$ cat config.mk
export PLATFORM = asap7
export DESIGN_NAME = multicycle_controller
export DESIGN_NICKNAME = d
export VERILOG_FILES = /design/src/rtl/multicycle_controller_pkg.sv /design/src/rtl/multicycle_controller_alu_dec.sv /design/src/rtl/multicycle_controller.sv
export SDC_FILE = /design/constraint.sdc
export NUM_CORES = 1
export LEC_CHECK = 0
export ABC_CLOCK_PERIOD_IN_PS = 160
export BUFFER_PORTS_ARGS = -buffer_cell BUFx4_ASAP7_75t_R
export CORE_UTILIZATION = 40
export CORNER = BC
export CTS_CLUSTER_SIZE = 25
export DETAILED_ROUTE_END_ITERATION = 7
export GPL_TIMING_DRIVEN = 0
export PLACE_DENSITY = 0.73
export RECOVER_POWER = 50
export SETUP_SLACK_MARGIN = 30.0
export SLEW_MARGIN = 20
export SYNTH_ARGS = -nofsm -noshare
export SYNTH_HDL_FRONTEND = slang
export SYNTH_HIERARCHICAL = 1
export SYNTH_MINIMUM_KEEP_SIZE = 0
export SYNTH_SLANG_ARGS = --single-unit
$ cat constraint.sdc
# times in ps, capacitances in fF
create_clock -name clk -period 160 [get_ports clk]
set_input_delay 8 -clock clk [delete_from_list [all_inputs] [get_ports clk]]
set_output_delay 8 -clock clk [all_outputs]
set_load 2 [all_outputs]
$ cat src/rtl/multicycle_controller_pkg.sv
// Shared types and encodings for the RV32I multi-cycle controller:
// FSM states, opcodes, and the datapath select / ALU encodings.
package riscv_mc_pkg;

    typedef enum logic [3:0] {
        S_FETCH    = 4'd0,
        S_DECODE   = 4'd1,
        S_MEMADR   = 4'd2,
        S_MEMREAD  = 4'd3,
        S_MEMWB    = 4'd4,
        S_MEMWRITE = 4'd5,
        S_EXEC_R   = 4'd6,
        S_EXEC_I   = 4'd7,
        S_ALUWB    = 4'd8,
        S_BEQ      = 4'd9,
        S_JAL      = 4'd10,
        S_ILLEGAL  = 4'd11
    } state_e;

    localparam logic [6:0] OP_LW  = 7'b0000011;
    localparam logic [6:0] OP_SW  = 7'b0100011;
    localparam logic [6:0] OP_R   = 7'b0110011;
    localparam logic [6:0] OP_I   = 7'b0010011;
    localparam logic [6:0] OP_BEQ = 7'b1100011;
    localparam logic [6:0] OP_JAL = 7'b1101111;

    localparam logic [1:0] ALU_OP_ADD   = 2'b00;
    localparam logic [1:0] ALU_OP_SUB   = 2'b01;
    localparam logic [1:0] ALU_OP_FUNCT = 2'b10;

    localparam logic [1:0] RES_ALUOUT    = 2'b00;
    localparam logic [1:0] RES_DATA      = 2'b01;
    localparam logic [1:0] RES_ALURESULT = 2'b10;

    localparam logic [1:0] SRCA_PC    = 2'b00;
    localparam logic [1:0] SRCA_OLDPC = 2'b01;
    localparam logic [1:0] SRCA_RS1   = 2'b10;

    localparam logic [1:0] SRCB_RS2  = 2'b00;
    localparam logic [1:0] SRCB_IMM  = 2'b01;
    localparam logic [1:0] SRCB_FOUR = 2'b10;

    localparam logic [1:0] IMM_I = 2'b00;
    localparam logic [1:0] IMM_S = 2'b01;
    localparam logic [1:0] IMM_B = 2'b10;
    localparam logic [1:0] IMM_J = 2'b11;

    localparam logic [2:0] ALU_ADD = 3'b000;
    localparam logic [2:0] ALU_SUB = 3'b001;
    localparam logic [2:0] ALU_AND = 3'b010;
    localparam logic [2:0] ALU_OR  = 3'b011;
    localparam logic [2:0] ALU_SLT = 3'b101;

endpackage

$ cat src/rtl/multicycle_controller_alu_dec.sv
// ALU control decoder: maps the FSM's alu_op class plus IR fields to the
// concrete ALU operation.
module alu_dec
    import riscv_mc_pkg::*;
(
    input  logic [1:0] alu_op,
    input  logic [2:0] funct3,
    input  logic       funct7b5,
    input  logic       op5,
    output logic [2:0] alu_control
);

    // Only R-type (op5=1) with funct7[5] set turns funct3=000 into subtract.
    always_comb begin
        alu_control = ALU_ADD;
        case (alu_op)
            ALU_OP_ADD: alu_control = ALU_ADD;
            ALU_OP_SUB: alu_control = ALU_SUB;
            ALU_OP_FUNCT: begin
                case (funct3)
                    3'b000:  alu_control = (op5 && funct7b5) ? ALU_SUB : ALU_ADD;
                    3'b010:  alu_control = ALU_SLT;
                    3'b110:  alu_control = ALU_OR;
                    3'b111:  alu_control = ALU_AND;
                    default: alu_control = ALU_ADD;
                endcase
            end
            default: alu_control = ALU_ADD;
        endcase
    end

endmodule

$ cat src/rtl/multicycle_controller.sv
// Moore FSM sequencing a shared-ALU, unified-memory RV32I multi-cycle
// datapath (lw, sw, R/I-type ALU, beq, jal).
module multicycle_controller
    import riscv_mc_pkg::*;
#(
    parameter int STATE_W = 4
) (
    input  logic               clk,
    input  logic               rst_n,
    input  logic [6:0]         opcode,
    input  logic [2:0]         funct3,
    input  logic               funct7b5,
    input  logic               zero,
    output logic               pc_write,
    output logic               adr_src,
    output logic               mem_write,
    output logic               ir_write,
    output logic               reg_write,
    output logic [1:0]         result_src,
    output logic [1:0]         alu_src_a,
    output logic [1:0]         alu_src_b,
    output logic [1:0]         imm_src,
    output logic [2:0]         alu_control,
    output logic               illegal,
    output logic               instr_done,
    output logic [STATE_W-1:0] dbg_state
);

    state_e     state_r;
    state_e     next_state_s;
    logic       illegal_r;
    logic       pc_update_s;
    logic       branch_s;
    logic       adr_src_s;
    logic       mem_write_s;
    logic       ir_write_s;
    logic       reg_write_s;
    logic       instr_done_s;
    logic [1:0] result_src_s;
    logic [1:0] alu_src_a_s;
    logic [1:0] alu_src_b_s;
    logic [1:0] alu_op_s;
    logic [1:0] imm_src_s;

    // State register and sticky illegal flag; only reset leaves ILLEGAL.
    always_ff @(posedge clk) begin
        if (!rst_n) begin
            state_r   <= S_FETCH;
            illegal_r <= 1'b0;
        end else begin
            state_r   <= next_state_s;
            illegal_r <= illegal_r | (next_state_s == S_ILLEGAL);
        end
    end

    // Next-state and Moore output decode.
    always_comb begin
        next_state_s = state_r;
        pc_update_s  = 1'b0;
        branch_s     = 1'b0;
        adr_src_s    = 1'b0;
        mem_write_s  = 1'b0;
        ir_write_s   = 1'b0;
        reg_write_s  = 1'b0;
        instr_done_s = 1'b0;
        result_src_s = RES_ALUOUT;
        alu_src_a_s  = SRCA_PC;
        alu_src_b_s  = SRCB_RS2;
        alu_op_s     = ALU_OP_ADD;
        case (state_r)
            S_FETCH: begin
                ir_write_s   = 1'b1;
                alu_src_b_s  = SRCB_FOUR;
                result_src_s = RES_ALURESULT;
                pc_update_s  = 1'b1;
                next_state_s = S_DECODE;
            end
            S_DECODE: begin
                // Precompute the branch target into ALUOut for a possible beq.
                alu_src_a_s = SRCA_OLDPC;
                alu_src_b_s = SRCB_IMM;
                case (opcode)
                    OP_LW, OP_SW: next_state_s = S_MEMADR;
                    OP_R:         next_state_s = S_EXEC_R;
                    OP_I:         next_state_s = S_EXEC_I;
                    OP_BEQ:       next_state_s = S_BEQ;
                    OP_JAL:       next_state_s = S_JAL;
                    default:      next_state_s = S_ILLEGAL;
                endcase
            end
            S_MEMADR: begin
                alu_src_a_s  = SRCA_RS1;
                alu_src_b_s  = SRCB_IMM;
                next_state_s = opcode[5] ? S_MEMWRITE : S_MEMREAD;
            end
            S_MEMREAD: begin
                adr_src_s    = 1'b1;
                next_state_s = S_MEMWB;
            end
            S_MEMWB: begin
                result_src_s = RES_DATA;
                reg_write_s  = 1'b1;
                instr_done_s = 1'b1;
                next_state_s = S_FETCH;
            end
            S_MEMWRITE: begin
                adr_src_s    = 1'b1;
                mem_write_s  = 1'b1;
                instr_done_s = 1'b1;
                next_state_s = S_FETCH;
            end
            S_EXEC_R: begin
                alu_src_a_s  = SRCA_RS1;
                alu_op_s     = ALU_OP_FUNCT;
                next_state_s = S_ALUWB;
            end
            S_EXEC_I: begin
                alu_src_a_s  = SRCA_RS1;
                alu_src_b_s  = SRCB_IMM;
                alu_op_s     = ALU_OP_FUNCT;
                next_state_s = S_ALUWB;
            end
            S_ALUWB: begin
                reg_write_s  = 1'b1;
                instr_done_s = 1'b1;
                next_state_s = S_FETCH;
            end
            S_BEQ: begin
                alu_src_a_s  = SRCA_RS1;
                alu_op_s     = ALU_OP_SUB;
                branch_s     = 1'b1;
                instr_done_s = 1'b1;
                next_state_s = S_FETCH;
            end
            S_JAL: begin
                // PC <- branch target (ALUOut) while OldPC+4 becomes the link value.
                alu_src_a_s  = SRCA_OLDPC;
                alu_src_b_s  = SRCB_FOUR;
                pc_update_s  = 1'b1;
                next_state_s = S_ALUWB;
            end
            S_ILLEGAL: begin
                next_state_s = S_ILLEGAL;
            end
            default: begin
                next_state_s = S_ILLEGAL;
            end
        endcase
    end

    // Immediate format follows the opcode directly, independent of state.
    always_comb begin
        imm_src_s = IMM_I;
        case (opcode)
            OP_LW, OP_I: imm_src_s = IMM_I;
            OP_SW:       imm_src_s = IMM_S;
            OP_BEQ:      imm_src_s = IMM_B;
            OP_JAL:      imm_src_s = IMM_J;
            default:     imm_src_s = IMM_I;
        endcase
    end

    alu_dec u_alu_dec (
        .alu_op      (alu_op_s),
        .funct3      (funct3),
        .funct7b5    (funct7b5),
        .op5         (opcode[5]),
        .alu_control (alu_control)
    );

    // Strobes are held off for the whole reset cycle, whatever the state.
    assign pc_write   = rst_n & (pc_update_s | (branch_s & zero));
    assign ir_write   = rst_n & ir_write_s;
    assign reg_write  = rst_n & reg_write_s;
    assign mem_write  = rst_n & mem_write_s;
    assign instr_done = rst_n & instr_done_s;
    assign adr_src    = adr_src_s;
    assign result_src = result_src_s;
    assign alu_src_a  = alu_src_a_s;
    assign alu_src_b  = alu_src_b_s;
    assign imm_src    = imm_src_s;
    assign illegal    = illegal_r;
    assign dbg_state  = STATE_W'(state_r);

endmodule

After elaboration in Yosys (flattened, before gate mapping)
Cells that the tools add are included.
{"block": "op_classes", "n_eq_ne": 22, "muxes": 18, "bitwise": 8, "n_reduce_logical": 13}
{"op": "one-hot mux 4 bit (6 select lines)", "count": 1}
{"op": "one-hot mux 4 bit (5 select lines)", "count": 1}
{"op": "== test 4 x 3 -> 1 bit (second input constant)", "count": 4}
{"op": "== test 4 bit (second input constant)", "count": 4}
{"op": "one-hot mux 2 bit (2 select lines)", "count": 4}
{"op": "== test 7 x 6 -> 1 bit (second input constant)", "count": 2}
{"op": "== test 7 bit (second input constant)", "count": 2}
{"op": "one-hot mux 3 bit (4 select lines)", "count": 1}
{"op": "OR reduction 2 bit", "count": 6}
{"op": "== test 4 x 2 -> 1 bit (second input constant)", "count": 2}
{"op": "two-way mux 1 bit", "count": 8}
{"op": "OR reduction 4 bit", "count": 2}
{"op": "== test 7 x 2 -> 1 bit (second input constant)", "count": 1}
{"op": "== test 7 x 5 -> 1 bit (second input constant)", "count": 1}
{"op": "AND 1 bit", "count": 6}
{"op": "== test 3 bit (second input constant)", "count": 2}
{"op": "one-hot mux 2 bit (3 select lines)", "count": 1}
{"op": "one-hot mux 3 bit (2 select lines)", "count": 1}
{"op": "OR reduction 3 bit", "count": 2}
{"op": "== test 4 x 1 -> 1 bit (second input constant)", "count": 1}
{"op": "logical NOT 4 bit", "count": 1}
{"op": "== test 3 x 2 -> 1 bit (second input constant)", "count": 1}
{"op": "logical NOT 3 bit", "count": 1}
{"op": "two-way mux 3 bit", "count": 1}
{"op": "other kinds (4)", "count": 5}
{"block": "totals", "reg_bits": 5, "inputBits": 14, "out_inout_bits": 22}

Depth between registers and ports, before layout
Gate-level depths: netlist of run 1.
{"block": "depth", "depth_word": 6, "ltp_mapped": 6, "ltp_nobuf": 6}

Hierarchy
The synthesis of run 1 kept the hierarchy.
{"module": "multicycle_controller", "n_inst": 1, "cells_each": 75, "area_each_um2": 8.150, "seq_area_each_um2": 1.458}
{"module": "alu_dec", "n_inst": 1, "cells_each": 10, "area_each_um2": 0.860, "seq_area_each_um2": 0.000}

Worst setup path after synthesis of run 1
OpenSTA, ideal clock, no wires.
{"block": "synth_timing", "path_type": "register -> output", "startpoint": "register state_r[1], in the netlist dbg_state[1]", "endpoint": "output alu_control[0]", "arrival_time_ps": 155.8, "required_ps": 152.0, "setup_slack_ps": -3.8, "path_stages_with_launch": 7, "path_buffers": 1, "cell_sequence": "DFFHQNx1 -> BUFx2 -> AND3x1 -> AND2x2 -> INVx2 -> AND4x1 -> AO221x2"}
{"block": "synth_via", "elab_chain_len": 5, "elab_cells_between_ends": 8, "cone_classes": "5 x eq/ne; 2 x mux; 1 x reduce/logical"}
{"item": "start: declaration", "line": "multicycle_controller.sv:29", "text": "state_e state_r;"}
{"item": "start signal: assignment", "line": "multicycle_controller.sv:51", "text": "state_r <= next_state_s;"}
{"item": "== test 4 x 3 -> 1 bit", "line": "multicycle_controller.sv:70", "text": "case (state_r)"}
{"item": "OR reduction 2 bit (no source line)"}
{"item": "one-hot mux 2 bit (2 select lines) *", "line": "multicycle_controller.sv:70"}
{"item": "net alu_op_s[0]", "line": "multicycle_controller.sv:42", "text": "logic [1:0] alu_op_s;"}
{"item": "== test 2 bit / == test 2 x 1 -> 1 bit (equally long branches)", "line": "multicycle_controller_alu_dec.sv:16", "text": "case (alu_op)"}
{"item": "one-hot mux 3 bit (2 select lines) *", "line": "multicycle_controller_alu_dec.sv:16"}
{"item": "end: declaration", "line": "multicycle_controller.sv:23", "text": "output logic [2:0] alu_control,"}
The timed path passes the listed nets; every way through them passes the cells marked *.

Final worst setup path of run 1
{"block": "layout_timing", "startpoint": "register state_r[2], in the netlist dbg_state[2]", "endpoint": "output alu_control[0]"}
Same word-level chain as after synthesis.

==> qor.yml, run 1 <==
dr.pass1.iters: 1
synthCells: 85
finalNetCount: 157
die_area_um2: 45.5
start_kind: "flop"
synth_ff_type: "DFFHQNx1"
final_core_util_pct: 79.8
drtIter0Drc: 0
seq_area_frac_synth_pct: 16.2
place.gp.congestion: 0.481
ys_types: 28
grt-ovfl-total: 0
root_buffer: "BUFx2"
dp_hpwl_um: 179
clock-sinks: 5
finalCriticalPeriod_ps: 185
grtUsageTotal_pct: 7.57
path_common_cell: "BUFx6f"
drc: 0
worst_setup_path_end_kind: "output port"
place_inst: 153
syn2layout_area_growth_pct: 90.9
htree_levels: 1
drive_gt1_share_pct: 69.7
rows: 17
dpl-instance-area_um2: 13.5
grt_pass1_wl_um: 421
rrSetupSlack_ps: -16
setup_viol: 18
clk_pin_slew_worst_paths_ps: 9
path_cells: "BUFx6f -> AND3x4 -> AND2x4 -> INVx3 -> AND4x1 -> AO221x2 -> BUFx6f"
stdcell_count: 176
min_period_over_period_pct: 116
setup-tns-final_ps: -235
wl_per_cell_um: 1.57
detail-route-antenna-nets: 0
avgViaCountPerCell: 5.87
syn_area_um2: 9.01
power.density_mw_per_mm2: 31700
yosys_register_bits: 5
grt_max_degree: 11
clk-insertion-delay-late_ps: 26
cp-startpoint: "dbg_state[2]$_SDFF_PN0_"
die_w_um: 6.75
synth_top_area_share_pct: 16.2
cap_violations: 0
regArea_um2: 1.47
io_buffers: 34
fin_worst_skew_ps: 1.08
cts_made_buffers: 3
vias: 1033
timing.final.ws_setup_ps: -25.2
max_freq_mhz: 5400
rr_startpoint: "dbg_state[3]$_SDFF_PN0_"
cp_max_fo: 4
core-area_um2: 21.6
rsz0062_at_grt: "yes"
peakVddDrop_v: 0.0119
cts_tree: "built"
slowest_stage: "DFFHQNx1"
chipHeight_um: 6.75
critical_path_class: "flop to output port"
p_leak_nw: 14.9
multiInputGateArea_um2: 6.84
hold_viol_final: 0
final_cell_area_um2: 17.2
ios: 36
crit_required_ps: 152
initial_utilization_pct: 41.8
synth_fp_nets: 99
yosysTopAreaCell: "DFFHQNx1"
slowest_delay_ps: 41
filler_cell_count: 98
slew_viol_final: 0
async_flop_share_pct: 0
yosys_warnings: 33
syn-mean-instance-area_um2: 0.106
status: "finished, violations left"
synth_commonest_cells: "AND2x2, AND3x1, AND4x1, INVx1"
cp.arrival_ps: 177
hold_class: "input pin to flop"
cts_buffer_depth: 2
worst_slew_pin_slew_ps: 26.4
ys_top_cells_by_area: "DFFHQNx1, AND2x2, AND3x1"
relSlewSlack_pct: 91.8
violations: "setup timing"
diodes: 0
grt_pass1_vias: 952
totalWireLength_um: 277
worstHoldStart: "rst_n"
## cells by family (layout without fill, tap and decap cells)
logic type               after synthesis  in the layout  share of synthesized area (%)
buffers and inverters                 17             74                           11.8
AND/OR/NAND/NOR                       40             40                           41.3
XOR/XNOR                               5              5                           8.90
flip-flops                             5              5                           16.2
adder cells (fa/ha/maj)                1              1                           1.46
AO/OA/AOI/OAI                         17             17                           20.4
## worst paths after layout
kind	end	depth (start not counted)
worst max-delay path	alu_control[0]	7
worst min-delay path	dbg_state[0]$_SDFF_PN0_	2
worst max register to register	illegal$_SDFF_PN0_	8
worst min register to register	illegal$_SDFF_PN0_	2
## flip-flops by register name (all words and copies together), names as in the netlist
name       cells
dbg_state      4
illegal        1
## area by class of cell
type,instances,area share (%)
Sequential cell,5,8.56
Timing Repair Buffer,53,36.6
Clock buffer,4,1.69
Multi-Input combinational cell,63,39.7
Inverter,12,4.15
Buffer,5,3.47
Tap cell,34,5.76
## critical path, delay by kind of cell, from the launching register on
kind / cells / cell delay, ps
buf+inv: 3 / 35
flops: 1 / 41
simple gates: 3 / 47
compound gates: 1 / 26
## layout by cell type, fill, tap and decap left out, drive strengths merged
cell    instances
OR4             2
NOR2            2
AO32            1
AOI21           2
AO22            1
INV            12
AND4            9
AO21            5
MAJ             1
XNOR2           3
OA211           2
OA21            5
AND3           11
AND5            1
BUF            62
OR3             1
AO221           1
OR2             1
AND2           10
NAND2           3
DFFHQN          5
XOR2            2
## where the power goes
part / total, mW / internal (mW) / switching [mW]
Clock: 0.0528 / 0.0327 / 0.0201
Sequential: 0.0737 / 0.0649 / 0.00875
Combinational: 0.418 / 0.261 / 0.157
## what timing repair did
item,CTS,global route
hold buffers,0,0
endpoints found under the hold margin,0,0
pin swaps,12,9
gates resized for setup,46,7
endpoints found under the setup margin,20,22
setup buffers,14,5
## stage by stage
stage	power (mW)	worst slack (ps)	hold slack [ps]
final	0.545	-25.2	4.30
after global routing	0.561	-29.9	3.14
after CTS	0.512	-23.5	3.80
after detailed placement	0.364	-22.9	31.8
after global placement	0.364	-20.9	32.0
after floorplan	0.268	1.41	26.9
## metal layers
| metal | global-route usage [%] | wire length, um | vias up |
|---|---|---|---|
| M2 | 13.5 | 91 | 541 |
| M4 | 3.75 | 32 | 13 |
| M1 | - | - | 413 |
| M6 | 0 | 0 | 0 |
| M3 | 17.0 | 142 | 66 |
| M5 | 2.36 | 11 | 0 |
| M7 | 0 | 0 | - |
Note: power is estimated with default switching activity, not from simulation.
==> inputs of run 2 (changes only) <==
--- a/config.mk
+++ b/config.mk
@@ -14,7 +14,7 @@
 export GPL_TIMING_DRIVEN = 0
 export PLACE_DENSITY = 0.73
 export RECOVER_POWER = 50
-export SETUP_SLACK_MARGIN = 30.0
+export SETUP_SLACK_MARGIN = 5.0
 export SLEW_MARGIN = 20
 export SYNTH_ARGS = -nofsm -noshare
 export SYNTH_HDL_FRONTEND = slang
==> run 2 against run 1 <==
Compared with the run above:
- the flow still finishes with violations (setup timing)
- maximum frequency fell by 2.7%
- register-to-register slack got worse by 4 ps
- cell count fell by 2.8%
- global-route usage fell by 1.1 points
- non-clock buffer count fell by 5
- via count fell by 6.9%
- worst hold slack improved by 0.23 ps
- utilization fell by 3.2 points
- combinational power fell by 4%
- clock skew rose by 0.15 ps
- critical endpoint unchanged
- highest routed layer unchanged
==> qor.yml, run 2 (synthesized netlist as in run 1, its figures left out) <==
status: "finished, violations left"  # unchanged
violations: "setup timing"  # unchanged
stdcell_count: 171  # was 176
gr-usage-m4_pct: 3.66  # was 3.75%
cts_buffer_depth: 2  # unchanged
place_inst: 153  # unchanged
relSlewSlack_pct: 91.6  # was 91.8%
fin_worst_skew_ps: 1.23  # was 1.08 ps
peakVddDrop_v: 0.0107  # was 0.0119 V
place.gp.congestion: 0.481  # about the same
dr.pass1.iters: 3  # was 1
vias: 962  # was 1,033
finalNetCount: 152  # was 157
cap_violations: 0  # unchanged
gr-usage-m3_pct: 13.3  # was 17.0%
crit_required_ps: 152  # about the same
setup-tns-final_ps: -246  # was -235 ps
clk_pin_slew_worst_paths_ps: 10  # was 9 ps
drtIter0Drc: 32  # was 0
layout_common_cells: "BUFx4, BUFx6f, AND4x1, AND2x2, BUFx3"  # was BUFx4, BUFx6f, BUFx3
slew_viol_final: 0  # unchanged
dpl-instance-area_um2: 13.5  # unchanged
htree_levels: 1  # unchanged
critPathBufInv: 3  # unchanged
chipHeight_um: 6.75  # unchanged
grt_use_m2_pct: 13.1  # was 13.5%
dp_hpwl_um: 177  # was 179 um
timing.final.ws_setup_ps: -30.4  # was -25.2 ps
die_area_um2: 45.5  # unchanged
rows: 17  # unchanged
worst_slew_pin_slew_ps: 26.8  # was 26.4 ps
post-place-ws_ps: -21.5  # was -22.9 ps
rsz0062_at_grt: "yes"  # unchanged
path_cells: "BUFx6f -> AND3x4 -> AND2x4 -> INVx4 -> AND4x1 -> AO221x2 -> BUFx6f"  # was BUFx6f -> AND3x4 -> AND2x4 -> INVx3 -> AND4x1 -> AO221x2 -> BUFx6f
grt_pass1_vias: 918  # was 952
final_common_cell: "BUFx4"  # unchanged
grt-ovfl-total: 0  # unchanged
slowest_stage: "DFFHQNx1"  # unchanged
ios: 36  # unchanged
min_period_over_period_pct: 119  # was 116%
syn2layout_area_growth_pct: 83.3  # was 90.9%
io_buffers: 34  # unchanged
detail-route-antenna-nets: 0  # unchanged
slowest_delay_ps: 41  # about the same
root_buffer: "BUFx2"  # unchanged
largest_register_ffs: 4  # unchanged
p_leak_nw: 13.8  # was 14.9 nW
final_cell_area_um2: 16.5  # was 17.2 um^2
initial_utilization_pct: 41.8  # unchanged
cp_top_family: "simple AND/OR/NAND/NOR gates"  # unchanged
grt_pass1_wl_um: 379  # was 421 um
diodes: 0  # unchanged
finalCriticalPeriod_ps: 190  # was 185 ps
critical_path_class: "flop to output port"  # unchanged
max_freq_mhz: 5250  # was 5400 MHz
setup_viol: 17  # was 18
core-area_um2: 21.6  # unchanged
avgViaCountPerCell: 5.63  # was 5.87
cts_made_buffers: 3  # unchanged
power.density_mw_per_mm2: 31800  # was 31,700 mW/mm^2
wl_per_cell_um: 1.44  # was 1.57 um
drc: 0  # unchanged
grt_max_degree: 11  # unchanged
totalWireLength_um: 247  # was 277 um
cp_max_fo: 10  # was 4
start_kind: "flop"  # unchanged
die_w_um: 6.75  # unchanged
grtUsageTotal_pct: 6.46  # was 7.57%
path_common_cell: "BUFx6f"  # unchanged
cts_tree: "built"  # unchanged
hold_class: "input pin to flop"  # unchanged
worst_setup_path_end_kind: "output port"  # unchanged
drive_gt1_share_pct: 68.6  # was 69.7%
grt_most_used_layer: "M3"  # unchanged
hold_viol_final: 0  # unchanged
clk-insertion-delay-late_ps: 27  # was 26 ps
cp.arrival_ps: 182  # was 177 ps
clock-sinks: 5  # unchanged
==> run 2: layer usage <==
layer	wire length, um	up-vias
M1	-	403
M2	85	488
M3	125	58
M4	28	13
M5	9	0
M6	0	0
M7	0	-
==> run 2: through the flow <==
stage / hold slack (ps) / total power [mW] / utilization, %
after global routing: 4.92 / 0.541 / 76.6
after global placement: 32.0 / 0.364 / 62.6
after CTS: 3.36 / 0.492 / 73.0
after floorplan: 24.9 / 0.268 / -
after detailed placement: 31.7 / 0.365 / 62.6
final: 4.53 / 0.526 / 76.6
==> run 2: where the power goes <==
group | internal, mW | switching, mW
combinational | 0.249 | 0.151
clock | 0.0328 | 0.0208
sequential | 0.0649 | 0.00716
==> run 2: area by class of cell <==
| type | instances | area [um^2] |
|---|---|---|
| buffer | 5 | 0.656 |
| clock buffer | 4 | 0.292 |
| fill | 113 | 5.04 |
| inverter | 12 | 0.642 |
| multi-input combinational | 63 | 6.95 |
| sequential | 5 | 1.47 |
| tap | 34 | 0.991 |
| timing repair buffer | 48 | 5.51 |
==> run 2: worst paths after layout <==
| check | start | endpoint | slack [ps] | depth (start not counted) |
|---|---|---|---|---|
| max | dbg_state[2]$_SDFF_PN0_ | alu_control[0] | -30 | 7 |
| min | rst_n | dbg_state[0]$_SDFF_PN0_ | 5 | 2 |
| max reg2reg | dbg_state[0]$_SDFF_PN0_ | illegal$_SDFF_PN0_ | -20 | 7 |
| min reg2reg | illegal$_SDFF_PN0_ | illegal$_SDFF_PN0_ | 46 | 2 |
==> run 2: repair_timing <==
action	4_1_cts	5_1_grt
hold buffers	0	0
gates resized for setup	34	12
endpoints found under the setup margin	16	18
pin swaps	5	9
endpoints found under the hold margin	0	0
setup buffers	10	5
==> inputs of run 3 (changes only) <==
--- a/config.mk
+++ b/config.mk
@@ -21,3 +21,4 @@
 export SYNTH_HIERARCHICAL = 1
 export SYNTH_MINIMUM_KEEP_SIZE = 0
 export SYNTH_SLANG_ARGS = --single-unit
+export TNS_END_PERCENT = 30
==> run 3 against run 2 <==
Compared with the run above:
- the run still ends with setup timing unresolved
- register-to-register slack improved by 13 ps
- clock skew down 0.32 ps
- critical path depth did not move
- cell count decreased by 5.3%
- worst hold slack better by 0.11 ps
- sequential cell count stayed put
- utilization is 6.4 points lower
- via count down 7.6%
- highest routed layer unchanged
- clock-buffer cell count is the same
==> qor.yml, run 3 (synthesized netlist as in run 1, its figures left out) <==
io_buffers: 34  # unchanged
fin_worst_skew_ps: 0.912  # was 1.23 ps
drive_gt1_share_pct: 65.6  # was 68.6%
syn2layout_area_growth_pct: 68.0  # was 83.3%
setup_viol: 16  # was 17
grtUsageTotal_pct: 6.12  # was 6.46%
core-area_um2: 21.6  # unchanged
drt-m2-wl_um: 78  # was 85 um
grt_pass1_wl_um: 360  # was 379 um
totalWireLength_um: 220  # was 247 um
grt_max_degree: 11  # unchanged
max_freq_mhz: 5280  # was 5250 MHz
die_area_um2: 45.5  # unchanged
place_inst: 153  # unchanged
drtIter0Drc: 7  # was 32
diodes: 0  # unchanged
regArea_um2: 1.47  # unchanged
min_period_over_period_pct: 118  # was 119%
root_buffer: "BUFx2"  # unchanged
htree_levels: 1  # unchanged
switchingPower_uw: 161  # was 179 uW
cts_hold_buf: 0  # unchanged
die_w_um: 6.75  # unchanged
cts_tree: "built"  # unchanged
cts_made_buffers: 3  # unchanged
peakVddDrop_v: 0.00952  # was 0.0107 V
ios: 36  # unchanged
whs_ps: 4.65  # was 4.53 ps
worst_slew_pin_slew_ps: 29.6  # was 26.8 ps
crit_required_ps: 152  # about the same
drc: 0  # unchanged
power_frac_comb_pct: 72.5  # was 76.1%
hold_viol_final: 0  # unchanged
p_int_uw: 298  # was 347 uW
rsz0062_at_grt: "yes"  # unchanged
grt-ovfl-total: 0  # unchanged
detail-route-antenna-nets: 0  # unchanged
worst_setup_path_end_kind: "output port"  # unchanged
violations: "setup timing"  # unchanged
start_kind: "flop"  # unchanged
hold_class: "input pin to flop"  # unchanged
filler_cell_count: 126  # was 113
seqPwrFrac_pct: 16.0  # was 13.7%
largest_register_ffs: 4  # unchanged
timing.final.ws_setup_ps: -29.3  # was -30.4 ps
status: "finished, violations left"  # unchanged
rows: 17  # unchanged
wl_per_cell_um: 1.36  # was 1.44 um
vias: 889  # was 962
initial_utilization_pct: 41.8  # unchanged
clk_pin_slew_worst_paths_ps: 9  # was 10 ps
wl_m3_um: 106  # was 125 um
stdcell_count: 162  # was 171
multiInputGateArea_um2: 6.78  # was 6.95 um^2
cap_violations: 0  # unchanged
switching_share_pct: 35.0  # was 34.0%
finalCriticalPeriod_ps: 189  # was 190 ps
slew_viol_final: 0  # unchanged
cts_buffer_depth: 2  # unchanged
p_leak_nw: 12.0  # was 13.8 nW
clock-sinks: 5  # unchanged
layout_common_cells: "BUFx4, BUFx6f, AND2x2"  # was BUFx4, BUFx6f, AND4x1, AND2x2, BUFx3
power.density_mw_per_mm2: 30300  # was 31,800 mW/mm^2
grt_pass1_vias: 879  # was 918
setup-tns-final_ps: -218  # was -246 ps
final_core_util_pct: 70.2  # was 76.6%
critical_path_class: "flop to output port"  # unchanged
cp_max_fo: 4  # was 10
clockPowerShare_pct: 11.5  # was 10.2%
finalNetCount: 143  # was 152
m4WireLength_um: 25  # was 28 um
clk-insertion-delay-late_ps: 26  # was 27 ps
place.gp.congestion: 0.481  # unchanged
chipHeight_um: 6.75  # unchanged
relSlewSlack_pct: 90.8  # was 91.6%
dp_hpwl_um: 177  # unchanged
final_common_cell: "BUFx4"  # unchanged
cp.arrival_ps: 181  # was 182 ps
avgViaCountPerCell: 5.49  # was 5.63
dr.pass1.iters: 3  # unchanged
run 3: final cells by class:
cell class / count / share of cell area (%)
Buffer: 5 / 3.95
Clock buffer: 4 / 1.93
Inverter: 12 / 4.24
Multi-Input combinational cell: 63 / 44.8
Sequential cell: 5 / 9.73
Tap cell: 34 / 6.55
Timing Repair Buffer: 39 / 28.8
run 3: layer usage:
layer / vias up / part of all wire (%) / track usage [%]
M7: - / 0 / 0
M6: 0 / 0 / 0
M5: 0 / 4.1 / 1.48
M4: 13 / 11 / 3.56
M3: 51 / 48 / 12.3
M2: 440 / 35 / 12.5
M1: 385 / - / -
run 3: worst paths after layout:
kind | startpoint | to | slack (ps) | cells after the start
min | rst_n | dbg_state[0]$_SDFF_PN0_ | 5 | 2
max | dbg_state[1]$_SDFF_PN0_ | alu_control[0] | -29 | 7
max reg2reg | dbg_state[3]$_SDFF_PN0_ | illegal$_SDFF_PN0_ | -7 | 6
min reg2reg | illegal$_SDFF_PN0_ | illegal$_SDFF_PN0_ | 46 | 2
run 3: timing repair:
action                                  CTS  global route
hold endpoints to repair                  0             0
endpoints found under the setup margin   16            17
pin swaps                                 2             3
gates resized for setup                  23             4
setup buffers                             5             0
run 3: critical path, stage by stage, from the launching register on:
cell,delay (ps)
DFFHQNx1,45
BUFx6f,17
AND3x4,20
AND2x4,16
INVx4,5
AND4x1,11
AO221x2,26
BUFx6f,13
run 3: metrics by stage:
step                setup WS [ps]  area, um^2  power, mW
floorplan                    1.41        9.04      0.268
global placement            -20.9        13.5      0.364
detailed placement          -21.5        13.5      0.365
CTS                         -28.9        15.0      0.457
global route                -33.6        15.1      0.474
finish                      -29.3        15.1      0.459
run 3: power by group through the flow:
stage               sequential, mW  clock, mW  combinational [mW]
finish                      0.0735     0.0528               0.333
CTS                         0.0736     0.0530               0.330
global route                0.0743     0.0544               0.345
detailed placement          0.0766          0               0.288
global placement            0.0763          0               0.287
floorplan                   0.0751          0               0.193
